File: config.mk
export PLATFORM = asap7
export DESIGN_NAME = pwm_serializer
export DESIGN_NICKNAME = d
export VERILOG_FILES = /design/src/rtl/audio_pkg.sv /design/src/rtl/loudness_meter.sv /design/src/rtl/pwm_serializer.sv
export SDC_FILE = /design/constraint.sdc
export NUM_CORES = 1
export LEC_CHECK = 0
export BUFFER_PORTS_ARGS = -buffer_cell BUFx2_ASAP7_75t_R
export CAP_MARGIN = 40
export CELL_PAD_IN_SITES_DETAIL_PLACEMENT = 1
export CELL_PAD_IN_SITES_GLOBAL_PLACEMENT = 1
export CORE_MARGIN = 3
export CORE_UTILIZATION = 43
export CORNER = BC
export CTS_CLUSTER_SIZE = 28
export DETAILED_ROUTE_END_ITERATION = 10
export GPL_ROUTABILITY_DRIVEN = 0
export PLACE_DENSITY_LB_ADDON = 0.1
export SKIP_LAST_GASP = 1
export SYNTH_ARGS = -nofsm -noshare
export SYNTH_HDL_FRONTEND = slang
export SYNTH_SLANG_ARGS = --single-unit
export TNS_END_PERCENT = 20
File: constraint.sdc
# times in ps, capacitances in fF
create_clock -name clock_i -period 150 [get_ports clock_i]
set_input_delay 7.5 -clock clock_i [delete_from_list [all_inputs] [get_ports clock_i]]
set_output_delay 7.5 -clock clock_i [all_outputs]
set_load 5 [all_outputs]
File: src/rtl/audio_pkg.sv
// Shared types and default parameter values for the PWM audio serializer.
package audio_pkg;

   typedef enum logic {
      IDLE  = 1'b0,
      SHIFT = 1'b1
   } ser_state_e;

   localparam int DEF_WIDTH     = 16;
   localparam int DEF_MSB_FIRST = 0;
   localparam int DEF_BIT_DIV   = 1;
   localparam int DEF_WINDOW    = 100;
   localparam int DEF_THRESHOLD = 56;

endpackage

File: src/rtl/loudness_meter.sv
// Counts high cycles of the serial audio bit over fixed windows and flags
// the window as loud when the count reaches THRESHOLD.
module loudness_meter
   import audio_pkg::*;
#(
   parameter int WINDOW    = DEF_WINDOW,
   parameter int THRESHOLD = DEF_THRESHOLD
) (
   input  logic clock_i,
   input  logic reset_i,
   input  logic enable_i,
   input  logic bit_i,
   output logic voice_indicator_o
);

   localparam int CW = (WINDOW > 1) ? $clog2(WINDOW) : 1;
   localparam logic [CW-1:0] WIN_LAST = CW'(WINDOW - 1);

   if (WINDOW < 1 || THRESHOLD < 0 || THRESHOLD > WINDOW) begin : g_bad_params
      $fatal(1, "loudness_meter: illegal WINDOW/THRESHOLD");
   end

   logic [CW-1:0] win_cnt_q, win_cnt_d;
   logic [CW-1:0] high_cnt_q, high_cnt_d;
   logic          voice_q, voice_d;
   logic [CW:0]   high_total;

   always_comb begin
      win_cnt_d  = win_cnt_q;
      high_cnt_d = high_cnt_q;
      voice_d    = voice_q;
      // The terminal cycle's own bit is part of its window.
      high_total = {1'b0, high_cnt_q} + {{CW{1'b0}}, bit_i};
      if (!enable_i) begin
         win_cnt_d  = '0;
         high_cnt_d = '0;
         voice_d    = 1'b0;
      end else if (win_cnt_q == WIN_LAST) begin
         voice_d    = (int'(high_total) >= THRESHOLD);
         win_cnt_d  = '0;
         high_cnt_d = '0;
      end else begin
         win_cnt_d  = win_cnt_q + CW'(1);
         high_cnt_d = high_cnt_q + {{(CW-1){1'b0}}, bit_i};
      end
   end

   always_ff @(posedge clock_i) begin
      if (reset_i) begin
         win_cnt_q  <= '0;
         high_cnt_q <= '0;
         voice_q    <= 1'b0;
      end else begin
         win_cnt_q  <= win_cnt_d;
         high_cnt_q <= high_cnt_d;
         voice_q    <= voice_d;
      end
   end

   assign voice_indicator_o = voice_q;

endmodule

File: src/rtl/pwm_serializer.sv
// Serializes audio sample words onto a single registered PWM bit, with a
// one-word holding register for gapless playback and a loudness flag.
module pwm_serializer
   import audio_pkg::*;
#(
   parameter int WIDTH     = DEF_WIDTH,
   parameter int MSB_FIRST = DEF_MSB_FIRST,
   parameter int BIT_DIV   = DEF_BIT_DIV,
   parameter int WINDOW    = DEF_WINDOW,
   parameter int THRESHOLD = DEF_THRESHOLD
) (
   input  logic             clock_i,
   input  logic             reset_i,
   input  logic             enable_i,
   input  logic [WIDTH-1:0] data_i,
   input  logic             valid_i,
   output logic             ready_o,
   output logic             done_o,
   output logic             underrun_o,
   output logic             pwm_audio_o,
   output logic             pwm_sdaudio_o,
   output logic             voice_indicator_o
);

   localparam int BW = $clog2(WIDTH);
   localparam int DW = (BIT_DIV > 1) ? $clog2(BIT_DIV) : 1;
   localparam logic [BW-1:0] BIT_LAST = BW'(WIDTH - 1);
   localparam logic [DW-1:0] DIV_LAST = DW'(BIT_DIV - 1);

   if (WIDTH < 2 || BIT_DIV < 1 || (MSB_FIRST != 0 && MSB_FIRST != 1)) begin : g_bad_params
      $fatal(1, "pwm_serializer: illegal WIDTH/BIT_DIV/MSB_FIRST");
   end

   ser_state_e       state_q, state_d;
   logic [WIDTH-1:0] hold_q, hold_d;
   logic             hold_full_q, hold_full_d;
   logic [WIDTH-1:0] shift_q, shift_d;
   logic [BW-1:0]    bit_cnt_q, bit_cnt_d;
   logic [DW-1:0]    div_cnt_q, div_cnt_d;
   logic             pwm_q, pwm_d;
   logic             sd_q, sd_d;
   logic             load, accept, bit_last, word_last, done_c, underrun_c;
   logic [WIDTH-1:0] shift_next;

   function automatic logic first_bit(input logic [WIDTH-1:0] w);
      return (MSB_FIRST != 0) ? w[WIDTH-1] : w[0];
   endfunction

   // valid/ready: a word moves into the holding register on any edge where
   // valid_i && ready_o; ready_o is low exactly while the register is full,
   // so a write and a load into the shift register never share an edge.
   assign ready_o = !hold_full_q;
   assign accept  = valid_i && !hold_full_q;

   assign bit_last   = (div_cnt_q == DIV_LAST);
   assign word_last  = bit_last && (bit_cnt_q == BIT_LAST);
   assign shift_next = (MSB_FIRST != 0) ? (shift_q << 1) : (shift_q >> 1);

   always_comb begin
      state_d     = state_q;
      hold_d      = hold_q;
      hold_full_d = hold_full_q;
      shift_d     = shift_q;
      bit_cnt_d   = bit_cnt_q;
      div_cnt_d   = div_cnt_q;
      pwm_d       = pwm_q;
      sd_d        = 1'b1;
      load        = 1'b0;
      done_c      = 1'b0;
      underrun_c  = 1'b0;
      if (!enable_i) begin
         state_d   = IDLE;
         pwm_d     = 1'b0;
         bit_cnt_d = '0;
         div_cnt_d = '0;
      end else begin
         case (state_q)
            IDLE: begin
               pwm_d = 1'b0;
               load  = hold_full_q;
            end
            SHIFT: begin
               if (!bit_last) begin
                  div_cnt_d = div_cnt_q + DW'(1);
               end else if (!word_last) begin
                  div_cnt_d = '0;
                  bit_cnt_d = bit_cnt_q + BW'(1);
                  shift_d   = shift_next;
                  pwm_d     = first_bit(shift_next);
               end else begin
                  done_c = 1'b1;
                  if (hold_full_q) begin
                     load = 1'b1;
                  end else begin
                     underrun_c = 1'b1;
                     pwm_d      = 1'b0;
                     state_d    = IDLE;
                     bit_cnt_d  = '0;
                     div_cnt_d  = '0;
                  end
               end
            end
            default: state_d = IDLE;
         endcase
      end
      if (load) begin
         state_d     = SHIFT;
         shift_d     = hold_q;
         pwm_d       = first_bit(hold_q);
         bit_cnt_d   = '0;
         div_cnt_d   = '0;
         hold_full_d = 1'b0;
      end
      if (accept) begin
         hold_d      = data_i;
         hold_full_d = 1'b1;
      end
   end

   always_ff @(posedge clock_i) begin
      if (reset_i) begin
         state_q     <= IDLE;
         hold_q      <= '0;
         hold_full_q <= 1'b0;
         shift_q     <= '0;
         bit_cnt_q   <= '0;
         div_cnt_q   <= '0;
         pwm_q       <= 1'b0;
         sd_q        <= 1'b0;
      end else begin
         state_q     <= state_d;
         hold_q      <= hold_d;
         hold_full_q <= hold_full_d;
         shift_q     <= shift_d;
         bit_cnt_q   <= bit_cnt_d;
         div_cnt_q   <= div_cnt_d;
         pwm_q       <= pwm_d;
         sd_q        <= sd_d;
      end
   end

   assign done_o        = done_c && !reset_i;
   assign underrun_o    = underrun_c && !reset_i;
   assign pwm_audio_o   = pwm_q;
   assign pwm_sdaudio_o = sd_q;

   loudness_meter #(
      .WINDOW   (WINDOW),
      .THRESHOLD(THRESHOLD)
   ) u_loudness (
      .clock_i          (clock_i),
      .reset_i          (reset_i),
      .enable_i         (enable_i),
      .bit_i            (pwm_q),
      .voice_indicator_o(voice_indicator_o)
   );

endmodule

[Word-level counts from Yosys, hierarchy flattened]
Index checks and enable logic that the tools add are counted.
Widths: inputs -> output; s select.
Storage, ports and cells
  output and inout port bits: 6
  register bits after elaboration: 56
  input bits: 20
  logic and storage cells: 78
Operators by class
  add/subtract/negate cells: 5
  equality and inequality tests: 7
  multiplexer cells: 36
  reductions and logical operators: 15
  order comparisons: 1
  bitwise operators: 3
Operators with widths (number)
  $mux 16: 5
  $mux 1: 27
  $add 7x1->8: 1
  $ge 8x6->1 const B: 1
  $mux 4: 2
  $add 7x1->7: 1
  $add 7x1->7 const B: 1
  $eq 7x7->1 const B: 1
  $reduce_bool 2->1: 3
  $reduce_or 3->1: 2
  $ne 5x5->1 const B: 1
  $add 4x1->4 const B: 1
  $eq 4x4->1 const B: 1
  $logic_and 1x1->1: 4
  $ne 2x2->1 const B: 2
  $ne 4x3->1 const B: 1
  $pmux 1 s2: 2
  $reduce_and 4->1: 1
  $not 1->1: 3
  $reduce_and 3->1: 1
  $logic_not 1->1: 2
  $ne 2x1->1 const B: 1
  $reduce_and 2->1: 1
  $reduce_or 2->1: 1
  $add 1x1->1 const B: 1

[Longest topological paths before layout]
Gate-level depths: netlist of the first run.
  depth after elaboration: 8
  depth in mapped cells: 6
  depth with buffers taken out: 4

[Hierarchy]
From an unflattened synthesis of the first run, not the netlist that was laid out.
Second synthesis, totals
  cell total of the unflattened synthesis: 254
  area, all modules: 35.604 um^2
Modules (own cells, without submodules)
  pwm_serializer: cells an instance 188, area an instance 26.346 um^2, times used 1, seq. area each 11.372 um^2
  loudness_meter: cells an instance 66, area an instance 9.258 um^2, times used 1, seq. area each 4.374 um^2

[Worst setup path after synthesis of the first run]
Ideal clock, no wire load.
  path kind: register to register
  start: reg hold_full_q
  end: reg shift_q[11]
  path slack: -34.1 ps
  arrival: 171.7 ps
  required time: 137.6 ps
  buffers on the path: 2
  library setup time: 12.4 ps
  cell stages (with the launch flop): 7
  period minus slack after synthesis: 184.1 ps
  path through: DFFHQNx1 > BUFx2 > INVx1 > BUFx2 > AND3x1 > AO21x1 > AOI211x1
Between the ends
  word-level cells in the longest chain between the ends: 7
  elaborated cells on any way between the ends: 11
  those cells by class: 2 x eq/ne; 6 x mux; 3 x reduce/logical
RTL lines
  from (decl): RTL line pwm_serializer.sv:36  | logic hold_full_q, hold_full_d;
  from (signal assigned): RTL line pwm_serializer.sv:133  | hold_full_q <= hold_full_d;
  $mux 1: RTL line pwm_serializer.sv:92  | if (hold_full_q) begin
  $mux 1: RTL line pwm_serializer.sv:85  | end else if (!word_last) begin
  $mux 1: RTL line pwm_serializer.sv:83  | if (!bit_last) begin
  $pmux 1 s2 *: RTL line pwm_serializer.sv:77  | case (state_q)
  $mux 1 *: RTL line pwm_serializer.sv:71  | if (!enable_i) begin
  $ne 2x2->1 (no source line) (tied with other cells)
  $reduce_and 4->1 (no source line)
  to (signal assigned): RTL line pwm_serializer.sv:134  | shift_q <= shift_d;
  to (decl): RTL line pwm_serializer.sv:37  | logic [WIDTH-1:0] shift_q, shift_d;
Every way passes the cells marked *; elsewhere a longest branch is shown, timed or not.
A chain may end at the register's enable or synchronous reset.

[Worst setup path in the final report of the first run]
  start: reg bit_cnt_q[2]
  end: out underrun_o
Between the ends
  word-level cells in the longest chain between the ends: 7
RTL lines
  from (decl): RTL line pwm_serializer.sv:38  | logic [BW-1:0] bit_cnt_q, bit_cnt_d;
  from (signal assigned): RTL line pwm_serializer.sv:135  | bit_cnt_q <= bit_cnt_d;
  $eq 4x4->1: RTL line pwm_serializer.sv:56  | assign word_last = bit_last && (bit_cnt_q == BIT_LAST);
  $logic_and 1x1->1: RTL line pwm_serializer.sv:56
  $mux 1: RTL line pwm_serializer.sv:85
  $mux 1: RTL line pwm_serializer.sv:83
  $mux 1: RTL line pwm_serializer.sv:77
  $mux 1: RTL line pwm_serializer.sv:71
  $logic_and 1x1->1: RTL line pwm_serializer.sv:143  | assign underrun_o = underrun_c && !reset_i;
  to (decl): RTL line pwm_serializer.sv:19  | output logic underrun_o,
Every way passes these cells.

==> results by group, run 1 <==
Detailed routing
  • ANT nets after route: 0
  • First drt pass iteration count: 2
  • WL final: 714 µm
  • Vias per cell: 6.35
  • Via count: 2522
  • WL/cell: 1.80 µm
  • Drt drc: 0
  • Iter 0 DRT Violations: 66

Outcome
  • Failing checks: setup timing
  • Status: finished, violations left

Worst setup path
  • Max FO, Critical Path: 2
  • Crit path max-delay family: simple AND/OR/NAND/NOR gates
  • CP Data Arrival Time: 185 ps
  • Crit-path cells: OR4x1 -> BUFx3 -> OR4x1 -> NOR2x1 -> BUFx3
  • WS Path Type: reg2out
  • Critical Path Max Stage Delay: 47 ps
  • Critical Path Slowest Stage Cell: DFFHQNx2
  • Req. time, crit path: 143 ps
  • R2R Setup Slk: -21 ps
  • Worst Path Buf+Inv: 2
  • Critical Path End Type: primary output
  • Startpoint Class: register

Place
  • DP Cell Count: 351
  • IO Port Bufs: 25
  • Dpl ws: -13.9 ps
  • Detailed Place HPWL: 497 µm
  • Placed Area: 40.4 µm²

Final layout
  • Inserted Diodes: 0
  • Post-Layout Inst Area: 44.1 µm²
  • Area of the multi-input gates: 17.1 µm²
  • Fillers: 557
  • P&R area growth vs syn: 25.8%
  • Share of layout cells above drive strength 1: 43.8%
  • Final std cells w/o fill: 397
  • Final net count: 352
  • Commonest non-fill, non-tap cell in the layout: BUFx2
  • Most frequent cells in the layout: BUFx2, DFFHQNx1, BUFx3
  • Seq. cell area: 15.8 µm²

Yosys
  • Synth Net Count: 268
  • Post-synthesis xor/xnor area fraction: 2.29%
  • Seq/Total Area, Yosys: 44.9%
  • Main combinational cell family by area after synthesis: simple AND/OR/NAND/NOR gates
  • Compound-cell area share of the yosys netlist: 21.3%
  • Cell variety after synth: 24
  • Flops & latches, synth: 54
  • Async S/R FF share, synth: 0%
  • Ys Warns: 1
  • Mean Syn Cell Area: 0.141 µm²
  • Synthesized instance count: 248
  • Adder-cell share of the synthesized area: 0%
  • Ys flop type: DFFHQNx1
  • Simple-Gate Fraction of Synth Area: 25.3%
  • Mapped Area: 35.0 µm²

Floorplan
  • # IOs: 26
  • # rows: 32
  • Die ar.: 226 µm²
  • Die height: 15.0 µm
  • Die width: 15.0 µm
  • Starting Density: 45.2%
  • Core area: 77.4 µm²

Run
  • Max-cap viol count: 0

GRT
  • Vias in the first global route: 2487
  • First-pass GRT wire length: 1180 µm
  • Gr usage total: 3.88%
  • Largest net degree at the start of global routing: 34
  • Remaining global-route overflow: 0

Timing
  • Worst Tran Pin Value: 59.6 ps
  • Achievable Freq: 5.19 GHz
  • Final setup violation count: 29
  • Setup Skew: 4.90 ps
  • RSZ-0062 raised after global routing: true
  • Final Hold Fails: 0
  • Period minus WS final: 193 ps
  • Setup WS post-layout: -42.8 ps
  • Final Max Tran Viols: 0
  • Slew HR: 81.4%
  • Crit share post-route: 129%

Power
  • Worst VDD drop: 5910 µV
  • Pwr per Cell Area: 23600 nW/µm²
  • Leak: 0.0290 µW

Clocking
  • Maximum root-to-sink buffer count: 2
  • CTS tree: built
  • Clock slew at reported path FFs: 36 ps
  • Root Driver: BUFx2
  • Worst-Skew Late Latency: 43 ps
  • H-tree depth: 2
  • Clk sinks: 54
  • Num CTS Buffers: 5

Worst hold path
  • Hold crit path type: in2reg
[cell type report]
class,count,area share [%]
flip-flops and latches,54,35.8
well taps,64,4.23
inverters,12,1.29
repair buffers,96,18.1
clock buffers,8,1.79
multi-input cells,163,38.8
[power breakdown]
part	total [µW]	switching (µW)	internal, µW	leakage (µW)
clock	286	170	116	0.000576
sequential	596	20.0	576	0.00887
combinational	159	75.1	83.7	0.0195
[cell families (layout without fill, tap and decap cells)]
family	Yosys count	count (layout)
AOI/OAI and AO/OA	61	61
xor gates and xnor gates	5	5
buffers and inverters	31	116
DFF	54	54
and+or+nand+nor	97	97
[state kept, by name (all words and copies together) (netlist names)]
register and count:
hold_full_q 1, state_q 1, pwm_sdaudio_o 1, u_loudness.win_cnt_q 7, u_loudness.voice_indicator_o 1, shift_q 15, hold_q 16, bit_cnt_q 4
u_loudness.high_cnt_q 7, pwm_audio_o 1
[final timing paths]
check | start | end | cells past startpoint
setup / recovery | bit_cnt_q[2] | underrun_o | 5
hold / removal | data_i[13] | hold_q[13] | 4
setup reg to reg | bit_cnt_q[0] | shift_q[14] | 7
hold reg to reg | shift_q[10] | shift_q[10] | 1
[stage by stage]
stage	setup TNS, ps	utilization [%]	total power [µW]	hold WS [ps]
after global routing	-634	56.9	1070	3.28
after CTS	-497	56.8	1040	4.21
after floorplan	-599	-	729	18.6
after detailed placement	-255	52.1	755	30.1
final	-469	56.9	1040	5.42
after global placement	-203	52.1	754	29.9
[worst min-delay path: cells and delay by family]
| kind | cells | cell delay [ps] |
|---|---|---|
| buf+inv | 3 | 34 |
| compound gates | 1 | 21 |
[cell usage after synthesis (6+ instances only)]
| library cell | number | area share (%) |
|---|---|---|
| NAND2x1 | 27 | 6.7 |
| AND3x1 | 29 | 7.2 |
| AOI211x1 | 15 | 7.5 |
| AND2x2 | 6 | 1.5 |
| OR4x1 | 6 | 1.7 |
| OR3x1 | 8 | 2.0 |
| AND4x1 | 14 | 4.1 |
| INVx1 | 12 | 1.5 |
| OA211x2 | 18 | 6.0 |
| DFFHQNx1 | 54 | 45 |
| BUFx2 | 17 | 3.5 |
| AO21x1 | 16 | 4.0 |
[layer usage]
metal / vias to the layer above / routed length (µm) / part of all wire (%) / GRT usage [%]
M1: 1054 / - / - / -
M2: 1372 / 321 / 45 / 8.86
M3: 82 / 306 / 43 / 6.88
M4: 14 / 67 / 9.4 / 2.26
M5: 0 / 19 / 2.7 / 0.981
M6: 0 / 0 / 0 / 0
M7: - / 0 / 0 / 0
[repair_timing]
item | CTS | global route
hold endpoints to repair | 34 | 0
pin swaps | 5 | 5
hold buffers | 35 | 0
endpoints found under the setup margin | 29 | 31
setup buffers | 2 | 2
resized for setup | 4 | 0
Power figures use the tool's default switching activity.
==> run 2: changes to the inputs <==
--- a/config.mk
+++ b/config.mk
@@ -10,12 +10,12 @@
 export CELL_PAD_IN_SITES_DETAIL_PLACEMENT = 1
 export CELL_PAD_IN_SITES_GLOBAL_PLACEMENT = 1
 export CORE_MARGIN = 3
-export CORE_UTILIZATION = 43
+export CORE_UTILIZATION = 25
 export CORNER = BC
 export CTS_CLUSTER_SIZE = 28
 export DETAILED_ROUTE_END_ITERATION = 10
 export GPL_ROUTABILITY_DRIVEN = 0
-export PLACE_DENSITY_LB_ADDON = 0.1
+export PLACE_DENSITY = 0.61
 export SKIP_LAST_GASP = 1
 export SYNTH_ARGS = -nofsm -noshare
 export SYNTH_HDL_FRONTEND = slang
==> constraint.sdc (replaced) <==
# times in ps, capacitances in fF
create_clock -name clock_i -period 200 [get_ports clock_i]
set_input_delay 10 -clock clock_i [delete_from_list [all_inputs] [get_ports clock_i]]
set_output_delay 10 -clock clock_i [all_outputs]
set_load 5 [all_outputs]
==> run 2 against run 1 <==
Setup slack better by 51 ps. Clock skew down 0.99 ps. Design area down 2.7%. Largest cell class unchanged. Sequential power down 25%. Clock power down 5%. Non-clock buffer count down 18. First-iteration DRC count down 12%. Global-route usage down 1.2 points. The run now ends clean. Cell count up 0.50%. Clock-buffer cell count down 1. Critical path type unchanged. Die area up 41%. Total power down 20%.
==> results by group, run 2 (synthesis results as in run 1) <==
Final layout
  • P&R area growth vs syn: 22.4%
  • Commonest non-fill, non-tap cell in the layout: BUFx2
  • Number of flip-flops under the largest register name: 16
  • Biggest register: hold_q
  • Most frequent cells in the layout: BUFx2, DFFHQNx1, AND3x1
  • Fillers: 739
  • Final Util: 32.1%
  • Regs by FF count: hold_q: 16 flops, shift_q: 15 flops
  • Share of layout cells above drive strength 1: 39.7%
  • Final std cells w/o fill: 399
  • Final net count: 334
  • Post-Layout Inst Area: 42.9 µm²
  • Inserted Diodes: 0

Power
  • Clock power frac: 32.6%
  • Pwr per Cell Area: 19400 nW/µm²
  • Seq pwr share: 53.7%
  • Net Sw Power: 205 µW
  • Leak: 0.0255 µW
  • Int Power: 627 µW
  • Logic pwr share: 13.7%
  • Sw Share: 24.6%
  • Worst VDD drop: 5640 µV

Floorplan
  • Die height: 17.8 µm
  • # rows: 42
  • Die width: 17.8 µm
  • Core area: 133 µm²
  • Starting Density: 26.2%
  • Die ar.: 318 µm²
  • # IOs: 26

Timing
  • Period minus WS final: 192 ps
  • Slew HR: 82.3%
  • Fin Setup TNS: 0 ps
  • Achievable Freq: 5.21 GHz
  • Final setup violation count: 0
  • Hold Slack: 5.43 ps
  • Setup Skew: 3.92 ps
  • RSZ-0062 raised after global routing: false
  • Worst Tran Pin Value: 56.6 ps
  • Final Max Tran Viols: 0
  • Final Hold Fails: 0
  • Crit share post-route: 96.0%

GRT
  • First-pass GRT wire length: 1160 µm
  • Largest net degree at the start of global routing: 23
  • Gr usage total: 2.71%
  • Remaining global-route overflow: 0
  • Vias in the first global route: 2395

Worst setup path
  • Req. time, crit path: 190 ps
  • Critical Path Slowest Stage Cell: DFFHQNx1
  • Crit-path cells: OR4x2 -> OR4x1 -> NOR2x1 -> BUFx2
  • Max FO, Critical Path: 2
  • Critical Path End Type: primary output
  • WS Path Type: reg2out
  • CP Data Arrival Time: 182 ps
  • Critical Path Max Stage Delay: 42 ps
  • Startpoint Class: register

Detailed routing
  • DR WL M4: 61 µm
  • ANT nets after route: 0
  • Routed wl M3: 315 µm
  • WL final: 701 µm
  • First drt pass iteration count: 4
  • WL/cell: 1.76 µm
  • Vias per cell: 6.10
  • Drt drc: 0
  • Iter 0 DRT Violations: 58
  • Via count: 2435
  • M2 WL: 296 µm

Clocking
  • Root Driver: BUFx4
  • Worst-Skew Late Latency: 46 ps
  • Num CTS Buffers: 5
  • Clk sinks: 54
  • Maximum root-to-sink buffer count: 2
  • CTS tree: built
  • Clock slew at reported path FFs: 23 ps
  • H-tree depth: 2

Place
  • Detailed Place HPWL: 489 µm
  • IO Port Bufs: 25
  • DP Cell Count: 352
  • Placed Area: 38.9 µm²

Outcome
  • Status: completed

Run
  • Max-cap viol count: 0

Worst hold path
  • Hold crit path type: in2reg
-- run 2: power by group through the flow --
stage          Clock (µW)  Sequential, µW  Combinational (µW)
4_1_cts               276             447                 115
6_report              271             447                 114
2_1_floorplan           0             461                83.3
3_5_place_dp            0             463                99.3
5_1_grt               287             448                 121
3_3_place_gp            0             463                99.0
-- run 2: critical path, delay by kind of cell, from the launching register on --
family	cells	cell delay, ps
and+or+nand+nor	3	74
DFF	1	42
buffers and inverters	1	20
-- run 2: path summary, 6_finish.rpt --
| path | from | endpoint | slack, ps | cells after the start |
|---|---|---|---|---|
| max | bit_cnt_q[1] | underrun_o | 8 | 4 |
| min | enable_i | u_loudness.win_cnt_q[1] | 5 | 3 |
| max reg2reg | bit_cnt_q[1] | shift_q[1] | 29 | 5 |
| min reg2reg | shift_q[14] | shift_q[14] | 41 | 1 |
-- run 2: layout make-up --
| cell class | count | area (µm²) | area share (%) |
|---|---|---|---|
| Timing Repair Buffer | 78 | 5.95 | 13.9 |
| Tap cell | 84 | 2.45 | 5.71 |
| Clock inverter | 1 | 0.0729 | 0.170 |
| Sequential cell | 54 | 15.7 | 36.7 |
| Inverter | 12 | 0.525 | 1.22 |
| Clock buffer | 7 | 1.02 | 2.38 |
| Multi-Input combinational cell | 163 | 17.1 | 39.9 |
-- run 2: stage by stage --
step / total power [µW] / worst slack, ps
floorplan: 545 / 15.9
global placement: 562 / 22.1
detailed placement: 562 / 20.4
CTS: 838 / 5.19
global route: 856 / 0.0324
finish: 832 / 8.03
-- run 2: per-layer routing --
metal	vias up	global-route usage (%)	part of all wire [%]
M4	26	1.29	8.7
M7	-	0	0
M1	1018	-	-
M3	67	4.94	45
M2	1324	5.85	42
M5	0	1.22	4.0
M6	0	0	0
-- run 2: timing repair --
item / CTS / global route
endpoints found under the hold margin: 34 / 0
endpoints found under the setup margin: 2 / 0
hold buffers: 35 / 0
setup buffers: 4 / 0
gates resized for setup: 1 / 0
==> run 3: changes to the inputs <==
--- a/config.mk
+++ b/config.mk
@@ -12,6 +12,7 @@
 export CORE_MARGIN = 3
 export CORE_UTILIZATION = 25
 export CORNER = BC
+export CTS_BUF_LIST = BUFx4_ASAP7_75t_R BUFx8_ASAP7_75t_R BUFx16f_ASAP7_75t_R
 export CTS_CLUSTER_SIZE = 28
 export DETAILED_ROUTE_END_ITERATION = 10
 export GPL_ROUTABILITY_DRIVEN = 0
==> run 3 against run 2 <==
Total power fell by 2.0%. Via count increased by 0.57%. Register-to-register slack about the same. Hold slack gained 0.27 ps. Setup slack gained 0.089 ps. Critical path type unchanged.
==> results by group, run 3 (synthesis results as in run 1) <==
GRT
  • GR peak layer: M2
  • Gr usage total: 2.71%
  • M2 GRT Util: 5.86%
  • M3 Usage GRT: 4.93%
  • M4 usage: 1.29%
  • Remaining global-route overflow: 0
  • First-pass GRT wire length: 1160 µm
  • Vias in the first global route: 2389
  • Largest net degree at the start of global routing: 23

Outcome
  • Status: completed

Floorplan
  • Core area: 133 µm²
  • # IOs: 26
  • Starting Density: 26.2%
  • Die width: 17.8 µm
  • Die height: 17.8 µm
  • Die ar.: 318 µm²
  • # rows: 42

Clocking
  • CTS tree: built
  • Root Driver: BUFx4
  • Clk sinks: 54
  • H-tree depth: 2
  • Worst-Skew Late Latency: 45 ps
  • Num CTS Buffers: 5
  • Clock slew at reported path FFs: 23 ps
  • Maximum root-to-sink buffer count: 2

Timing
  • RSZ-0062 raised after global routing: false
  • Crit share post-route: 95.9%
  • Slew HR: 82.0%
  • Hold Slack: 5.71 ps
  • Fin Setup TNS: 0 ps
  • Setup Skew: 3.91 ps
  • Final Hold Fails: 0
  • Final setup violation count: 0
  • Worst Tran Pin Value: 57.5 ps
  • Achievable Freq: 5.21 GHz
  • Final Max Tran Viols: 0
  • Setup WS post-layout: 8.12 ps
  • Period minus WS final: 192 ps

Worst setup path
  • WS Path Type: reg2out
  • Req. time, crit path: 190 ps
  • Max FO, Critical Path: 2
  • Startpoint Class: register
  • Critical Path End Type: primary output
  • CP Data Arrival Time: 182 ps
  • Reg2Reg Depth: 5

Final layout
  • Inserted Diodes: 0
  • P&R area growth vs syn: 22.2%
  • Number of flip-flops under the largest register name: 16
  • Commonest non-fill, non-tap cell in the layout: BUFx2
  • Regs by FF count: hold_q: 16 flops, shift_q: 15 flops
  • Most frequent cells in the layout: BUFx2, DFFHQNx1, AND3x1
  • Final std cells w/o fill: 399
  • Fillers: 740
  • Share of layout cells above drive strength 1: 39.7%
  • Biggest register: hold_q
  • Final net count: 334

Place
  • Dpl ws: 20.4 ps
  • IO Port Bufs: 25
  • Detailed Place HPWL: 489 µm
  • DP Cell Count: 352

Power
  • Worst VDD drop: 5430 µV
  • Pwr per Cell Area: 19000 nW/µm²
  • Leak: 0.0254 µW

Detailed routing
  • Iter 0 DRT Violations: 56
  • ANT nets after route: 0
  • WL/cell: 1.76 µm
  • WL final: 701 µm
  • Drt drc: 0
  • Via count: 2449
  • First drt pass iteration count: 4
  • Vias per cell: 6.14

Run
  • Max-cap viol count: 0

Worst hold path
  • Worst hold stages: 3
  • Hold crit path type: in2reg
run 3: area by class of cell:
cell class                      count  area [µm²]  share of cell area [%]
Clock buffer                        7       0.933                    2.18
Clock inverter                      1      0.0729                   0.170
Inverter                           12       0.525                    1.23
Multi-Input combinational cell    163        17.1                    40.0
Sequential cell                    54        15.7                    36.8
Tap cell                           84        2.45                    5.72
Timing Repair Buffer               78        5.95                    13.9
run 3: worst max-delay path: stages, from the launching register on:
cell      delay [ps]
DFFHQNx1          42
OR4x2             34
OR4x1             32
NOR2x1             9
BUFx2             20
run 3: power breakdown:
part / internal (µW) / switching, µW
clock network: 120 / 134
registers: 431 / 15.4
logic: 59.8 / 54.3
run 3: metal layers:
metal  routed length (µm)  vias to the layer above
M1                      -                     1018
M2                    297                     1337
M3                    316                       69
M4                     60                       25
M5                     27                        0
M6                      0                        0
M7                      0                        -
run 3: through the flow:
stage / total power [µW] / util, % / instance area [µm²]
floorplan: 545 / - / 35.0
global placement: 562 / 29.1 / 38.9
detailed placement: 562 / 29.1 / 38.9
CTS: 821 / 32.1 / 42.8
global route: 840 / 32.1 / 42.8
finish: 815 / 32.1 / 42.8
run 3: repair_timing:
item	in CTS	in global routing
endpoints found under the setup margin	2	0
hold buffers	35	0
hold endpoints to repair	34	0
resized for setup	1	0
setup buffers	4	0
run 3: path summary, 6_finish.rpt:
kind,from,endpoint,slack (ps)
worst min-delay path,enable_i,u_loudness.win_cnt_q[1],6
worst min register to register,shift_q[14],shift_q[14],40
worst max register to register,bit_cnt_q[1],shift_q[1],28
worst max-delay path,bit_cnt_q[1],underrun_o,8
